`config.mk`:
```
export PLATFORM = asap7
export DESIGN_NAME = spi_sclk_gen
export DESIGN_NICKNAME = d
export VERILOG_FILES = /design/src/rtl/spi_sclk_gen.sv
export SDC_FILE = /design/constraint.sdc
export NUM_CORES = 1
export LEC_CHECK = 0
export BUFFER_PORTS_ARGS = -buffer_cell BUFx4_ASAP7_75t_R
export CAP_MARGIN = 20
export CELL_PAD_IN_SITES_DETAIL_PLACEMENT = 1
export CELL_PAD_IN_SITES_GLOBAL_PLACEMENT = 1
export CORE_AREA = 1 1 12.2 12.4
export CORNER = TC
export CTS_CLUSTER_SIZE = 20
export DETAILED_ROUTE_END_ITERATION = 8
export DIE_AREA = 0 0 13.2 13.4
export PLACE_DENSITY_LB_ADDON = 0.1
export SYNTH_ARGS = -nofsm -noshare
export SYNTH_HDL_FRONTEND = slang
export SYNTH_SLANG_ARGS = --single-unit
```
`constraint.sdc`:
```
# times in ps, capacitances in fF
create_clock -name clk_in -period 762 [get_ports clk_in]
set_input_delay 76.2 -clock clk_in [delete_from_list [all_inputs] [get_ports clk_in]]
set_output_delay 76.2 -clock clk_in [all_outputs]
set_load 1 [all_outputs]
```
`src/rtl/spi_sclk_gen.sv`:
```
// SPI serial-clock generator: a burst of nbits SCLK cycles at a programmable half-period,
// with registered edge, sample and shift strobes and busy/done handshakes.
module spi_sclk_gen #(
  parameter int unsigned DIV_WIDTH = 8,
  parameter int unsigned CNT_WIDTH = 6
) (
  input  logic                 clk_in,
  input  logic                 rst,
  input  logic                 start,
  input  logic                 abort,
  input  logic [DIV_WIDTH-1:0] div_val,
  input  logic [CNT_WIDTH-1:0] nbits,
  input  logic                 cpol,
  input  logic                 cpha,
  output logic                 sclk,
  output logic                 lead_stb,
  output logic                 trail_stb,
  output logic                 sample_stb,
  output logic                 shift_stb,
  output logic                 busy,
  output logic                 done
);

  typedef enum logic [1:0] {StIdle, StRun, StDone} state_e;

  localparam logic [DIV_WIDTH-1:0] DivOne = DIV_WIDTH'(1);

  state_e               state_q;
  logic [DIV_WIDTH-1:0] div_q;
  logic [DIV_WIDTH-1:0] hcnt_q;
  logic [CNT_WIDTH-1:0] nbits_q;
  logic [CNT_WIDTH:0]   edge_q;
  logic [CNT_WIDTH:0]   edge_nxt;
  logic                 cpol_q;
  logic                 cpha_q;
  logic                 half_done;
  logic                 nxt_lead;

  assign edge_nxt  = edge_q + 1'b1;
  assign half_done = (hcnt_q == div_q - DivOne);
  // Odd edge numbers are leading edges.
  assign nxt_lead  = edge_nxt[0];

  always_ff @(posedge clk_in or posedge rst) begin
    if (rst) begin
      state_q    <= StIdle;
      div_q      <= DivOne;
      hcnt_q     <= '0;
      nbits_q    <= '0;
      edge_q     <= '0;
      cpol_q     <= 1'b0;
      cpha_q     <= 1'b0;
      sclk       <= 1'b0;
      lead_stb   <= 1'b0;
      trail_stb  <= 1'b0;
      sample_stb <= 1'b0;
      shift_stb  <= 1'b0;
      busy       <= 1'b0;
      done       <= 1'b0;
    end else begin
      lead_stb   <= 1'b0;
      trail_stb  <= 1'b0;
      sample_stb <= 1'b0;
      shift_stb  <= 1'b0;
      done       <= 1'b0;
      case (state_q)
        StIdle: begin
          sclk   <= cpol;
          busy   <= 1'b0;
          hcnt_q <= '0;
          edge_q <= '0;
          if (start) begin
            div_q   <= (div_val == '0) ? DivOne : div_val;
            nbits_q <= nbits;
            cpol_q  <= cpol;
            cpha_q  <= cpha;
            if (nbits == '0) begin
              state_q <= StDone;
            end else begin
              state_q <= StRun;
              busy    <= 1'b1;
            end
          end
        end
        StRun: begin
          if (abort) begin
            state_q <= StIdle;
            sclk    <= cpol_q;
            busy    <= 1'b0;
          end else if (half_done) begin
            hcnt_q     <= '0;
            edge_q     <= edge_nxt;
            sclk       <= ~sclk;
            lead_stb   <= nxt_lead;
            trail_stb  <= ~nxt_lead;
            sample_stb <= cpha_q ? ~nxt_lead : nxt_lead;
            shift_stb  <= cpha_q ? nxt_lead : ~nxt_lead;
            if (edge_nxt == {nbits_q, 1'b0}) state_q <= StDone;
          end else begin
            hcnt_q <= hcnt_q + 1'b1;
          end
        end
        StDone: begin
          state_q <= StIdle;
          busy    <= 1'b0;
          if (abort) sclk <= cpol_q;
          else       done <= 1'b1;
        end
        default: state_q <= StIdle;
      endcase
    end
  end

endmodule

```
# Word-level counts from Yosys, hierarchy flattened
# Cells that the tools add are included.
[classes] bitwise_logic=2 n_mux=37 add_sub_neg=3 n_eq_ne=11 reduce_logical=11
[ops] operator="two-way mux 8 bit" n=3
[ops] operator="two-way mux 1 bit" n=22
[ops] operator="case mux 8 bit (2 select lines)" n=1
[ops] operator="two-way mux 7 bit" n=2
[ops] operator="case mux 7 bit (2 select lines)" n=1
[ops] operator="two-way mux 2 bit" n=5
[ops] operator="inequality test 2 bit, second input constant" n=5
[ops] operator="AND reduction 3 bit" n=3
[ops] operator="adder 8 x 1 -> 8 bit, second input constant" n=1
[ops] operator="== test 8 bit" n=1
[ops] operator="logical NOT 8 bit" n=1
[ops] operator="subtractor 8 x 1 -> 8 bit, second input constant" n=1
[ops] operator="adder 7 x 1 -> 7 bit, second input constant" n=1
[ops] operator="== test 7 bit" n=1
[ops] operator="logical NOT 6 bit" n=1
[ops] operator="inequality test 3 bit, second input constant" n=2
[ops] operator="case mux 1 bit (3 select lines)" n=2
[ops] operator="AND reduction 2 bit" n=3
[ops] operator="case mux 2 bit (2 select lines)" n=1
[ops] operator="nonzero test 3 bit" n=1
[ops] operator="== test 2 x 1 -> 1 bit, second input constant" n=1
[ops] operator="== test 2 bit, second input constant" n=1
[ops] operator="logical NOT 2 bit" n=1
[ops] operator="inverter 1 bit" n=2
[ops] operator="nonzero test 2 bit" n=1
[word_totals] elab_cells=78 ff_bits=40 inputBits=20

# Depth between registers and ports, before layout
[logic_depth] depth_word=6 ltp_mapped=8 mapped_depth_nobuf=7

# Worst setup path before layout
# Ideal clock, no wire load.
[synth_timing] path_kind="register -> register" startpoint="register state_q[1]" endpoint="register hcnt_q[7]" required_time_ps=743.3 slack_ps=430.0 period_less_slack_ps=332.0 path_stages_with_launch=8 n_path_buf=0 arrival_time_ps=313.2 path_cell_list="DFFASRHQNx1 -> INVx1 -> AO21x1 -> OR4x1 -> OR3x1 -> OR3x1 -> XOR2x2 -> AND2x2"
[synth_via] elab_chain_cells=3 elab_cells_between_ends=6 cone_classes="2 x eq/ne; 1 x mux; 3 x reduce/logical"
[synth_rtl] item="start, declared" line_no="28" text="state_e state_q;"
[synth_rtl] item="start signal, assigned" line_no="46" text="state_q <= StIdle;"
[synth_rtl] item="start signal, assigned" line_no="78" text="state_q <= StDone;"
[synth_rtl] item="start signal, assigned" line_no="80" text="state_q <= StRun;"
[synth_rtl] item="== test 2 x 1 -> 1 bit / logical NOT 2 bit (equally long branches)" line_no="66" text="case (state_q)"
[synth_rtl] item="inequality test 2 bit (no source line) / nonzero test 2 bit (equally long branches)"
[synth_rtl] item="AND reduction 2 bit (no source line)"
[synth_rtl] item="end signal, assigned" line_no="100" text="hcnt_q <= hcnt_q + 1'b1;"
[synth_rtl] item="end, declared" line_no="30" text="logic [DIV_WIDTH-1:0] hcnt_q;"
# Parallel ways exist; a longest one is shown, timed or not.
# A chain may end at the register's enable or synchronous reset.

# Worst setup path after layout
[layout_timing] startpoint="register div_q[1]" endpoint="register edge_q[4]"
[layout_via] elab_chain_cells=4
[layout_rtl] item="start, declared" line_no="29" text="logic [DIV_WIDTH-1:0] div_q;"
[layout_rtl] item="start signal, assigned" line_no="47" text="div_q <= DivOne;"
[layout_rtl] item="start signal, assigned" line_no="73" text="div_q <= (div_val == '0) ? DivOne : div_val;"
[layout_rtl] item="subtractor 8 x 1 -> 8 bit" line_no="40" text="assign half_done = (hcnt_q == div_q - DivOne);"
[layout_rtl] item="== test 8 bit" line_no="40"
[layout_rtl] item="inequality test 2 bit (no source line)"
[layout_rtl] item="AND reduction 3 bit (no source line)"
[layout_rtl] item="end signal, assigned" line_no="92" text="edge_q <= edge_nxt;"
[layout_rtl] item="end, declared" line_no="32" text="logic [CNT_WIDTH:0] edge_q;"
# Every way passes these cells.

==> flow_metrics.py <==
metrics = {
    "floorplan": {
        "dieArea_um2": 177,
        "die_w_um": 13.2,
        "initial_core_util_pct": 27.8,
        "coreArea_um2": 123,
        "die_height_um": 13.4,
        "core.rowCount": 41,
        "io_pins": 27,
    },
    "routing": {
        "drt-wirelength-per-cell_um": 1.75,
        "m4_wirelength_um": 29,
        "wirelength_m2_um": 311,
        "m3_length_um": 309,
        "vias": 2217,
        "avgViaCountPerCell": 5.80,
        "dr.first_iter.drc_count": 28,
        "ant_nets": 0,
        "drc": 0,
        "wl_um": 668,
        "drtPass1Iterations": 2,
    },
    "cts": {
        "cts_hold_buffers": 0,
        "post-cts-setup-buffers": 0,
        "htreeDepth": 2,
        "cts.path.max_buffers": 2,
        "insertion_delay_ps": 56,
        "cts_buffers": 5,
        "clk_pin_slew_ps": 23,
        "root_buffer": "BUFx4",
        "cts.sinks": 40,
        "postCtsResizedCells": 0,
        "cts_tree": "done",
    },
    "pwr": {
        "cellLeakagePower_uw": 0.0273,
        "sw_frac_of_total_pct": 36.8,
        "p_clk_share_pct": 16.4,
        "report.power.total_uw": 235,
        "p_comb_share_pct": 42.8,
        "internal_power_uw": 148,
        "irDropWorstVdd_uv": 1980,
        "seqPwrFrac_pct": 40.7,
        "p_per_area_nw_per_um2": 5700,
        "p_switching_uw": 86.3,
    },
    "setup_path": {
        "timing.rr.start": "div_q[1]$_DFFE_PP0P_",
        "critPathMaxFanout": 7,
        "rrSetupSlack_ps": 388,
        "worst_ep_arrival_time_ps": 413,
        "critPathCaptureType": "register",
        "crit_required_ps": 801,
        "cp-startpoint": "div_q[1]$_DFFE_PP0P_",
        "ff2ff_path_depth": 7,
        "crit_path_start_kind": "register",
        "path_class": "reg -> reg",
    },
    "placement": {
        "port_buffers": 26,
        "postPlaceCellArea_um2": 40.3,
        "dp_cells": 374,
        "gp_congestion": 0.514,
        "dp_hpwl_um": 507,
    },
    "synth": {
        "synth_top_area_share_pct": 44.3,
        "syn_inst": 234,
        "synthTopCellsByArea": "DFFASRHQNx1, XNOR2x2, OA21x2",
        "synth_warnings": 1,
        "yosysTopAreaCell": "DFFASRHQNx1",
        "synth_area_um2": 34.2,
        "yosysMostFrequentCell": "DFFASRHQNx1",
        "synth_common_cells": "DFFASRHQNx1, INVx1, NAND2x1",
        "postSynthAreaPerCell_um2": 0.146,
        "ys_seq_area_share_pct": 44.3,
        "ys_async_sr_fraction_pct": 100,
        "synthDistinctLibCells": 29,
        "synth-main-ff-cell": "DFFASRHQNx1",
        "ys_ff_latch": 40,
    },
    "sta": {
        "tns_ps": 0,
        "period_share_pct": 49.1,
        "setup_viol": 0,
        "worst_pin_slew_ps": 145,
        "slew_headroom_pct": 54.8,
        "fmax_mhz": 2670,
        "hold_violations": 0,
        "slew_viol_final": 0,
        "post-route-min-period_ps": 374,
        "rsz0062_at_grt": "false",
        "finClkSkew_ps": 3.46,
    },
    "min_path": {
        "worstHoldStart": "cpha",
        "holdPathStages": 2,
        "hold_path_class": "in -> reg",
    },
    "final_layout": {
        "design_area_um2": 41.2,
        "n_antenna_cell": 0,
        "fillers": 696,
        "multi_input_comb_area_um2": 17.1,
        "drive_above_1_share_pct": 32.0,
        "areaGrowthSynthToFinish_pct": 20.2,
        "regArea_um2": 15.2,
        "layout.nets": 319,
        "final_cells": 382,
        "post-route-util_pct": 33.4,
    },
    "global_route": {
        "grt_first_pass_wirelength_um": 1070,
        "grt_overflow": 0,
        "grt_max_degree": 26,
        "grt_usage_pct": 4.83,
        "grt_pass1_vias": 2125,
    },
    "flow_run": {
        "drv_cap": 0,
    },
    "status": {
        "status": "finished clean",
    },
}
## through the flow
| stage | hold slack (ps) | setup WS [ps] |
|---|---|---|
| final | 46.9 | 388 |
| after global routing | 43.4 | 374 |
| after CTS | 45.1 | 384 |
| after detailed placement | 62.6 | 388 |
| after floorplan | 59.0 | 430 |
| after global placement | 62.3 | 388 |
## layer usage
layer | share of wire (%) | up-vias | global-route usage, %
M7 | 0 | - | 0
M6 | 0 | 0 | 0
M5 | 2.7 | 0 | 1.66
M4 | 4.3 | 14 | 1.47
M3 | 46 | 63 | 9.14
M2 | 47 | 1272 | 11.4
M1 | - | 868 | -
## placed cells by master (no fill, tap or decap), types with 2 or more instances in the layout
| cell type | Yosys | final |
|---|---|---|
| OR2x2 | 4 | 4 |
| OR5x1 | 2 | 2 |
| NAND2x1 | 20 | 20 |
| OAI21x1 | 5 | 5 |
| XOR2x2 | 8 | 8 |
| DFFASRHQNx1 | 40 | 40 |
| INVx1 | 28 | 28 |
| AND2x2 | 8 | 8 |
| OR4x1 | 7 | 7 |
| AND3x1 | 10 | 10 |
| NOR2x1 | 13 | 13 |
| AOI21x1 | 7 | 7 |
| OR3x1 | 15 | 15 |
| AO32x1 | 3 | 3 |
| XNOR2x2 | 15 | 15 |
| BUFx2 | 5 | 2 |
| TIEHIx1 | 1 | 40 |
| OA21x2 | 18 | 18 |
| AO21x2 | 4 | 4 |
| BUFx4 | 0 | 31 |
| AO21x1 | 9 | 9 |
| AOI211x1 | 3 | 3 |
## cells by family (layout without fill, tap and decap cells)
logic type	after synthesis	count (layout)	synth area share [%]
buf+inv	36	63	5.75
simple gates	83	83	22.6
xor+xnor	23	23	10.8
compound gates	51	51	16.5
flops	40	40	44.3
other cells	1	40	0.128
## worst max-delay path, cell delays in order (launching register included)
cell,delay (ps)
DFFASRHQNx1,85
AND5x2,53
AOI21x1,14
OA21x2,27
OR5x1,57
OR4x1,75
AOI21x1,24
AO21x2,20
## area by class of cell
cell class | count | area share, %
Multi-Input combinational cell | 157 | 41.4
Sequential cell | 40 | 36.8
Timing Repair Buffer | 27 | 6.66
Tap cell | 82 | 5.81
Tie cell | 40 | 4.25
Inverter | 28 | 2.98
Clock buffer | 8 | 2.02
## state kept, by name, indices dropped and copies added (netlist names)
signal and count:
hcnt_q 8, div_q 8, edge_q 7, done 1, cpha_q 1, shift_stb 1, sclk 1, lead_stb 1
trail_stb 1, busy 1, state_q 2, sample_stb 1, cpol_q 1, nbits_q 6
## power by group through the flow
stage	sequential, uW	clock, uW	combinational [uW]
detailed placement	97.6	0	101
CTS	96.1	40.4	101
global placement	97.9	0	101
floorplan	91.4	0	93.9
finish	95.7	38.6	101
global route	97.6	42.1	106
## worst paths after layout
| path | endpoint |
|---|---|
| worst max register to register | edge_q[4]$_DFFE_PP0P_ |
| worst min-delay path | cpha_q$_DFFE_PP0P_ |
| min in group asynchronous | trail_stb$_DFF_PP0_ |
| worst max-delay path | edge_q[4]$_DFFE_PP0P_ |
| max in group asynchronous | hcnt_q[5]$_DFFE_PP0P_ |
| worst min register to register | sclk$_DFFE_PP0P_ |
(Power assumes the default switching activity.)
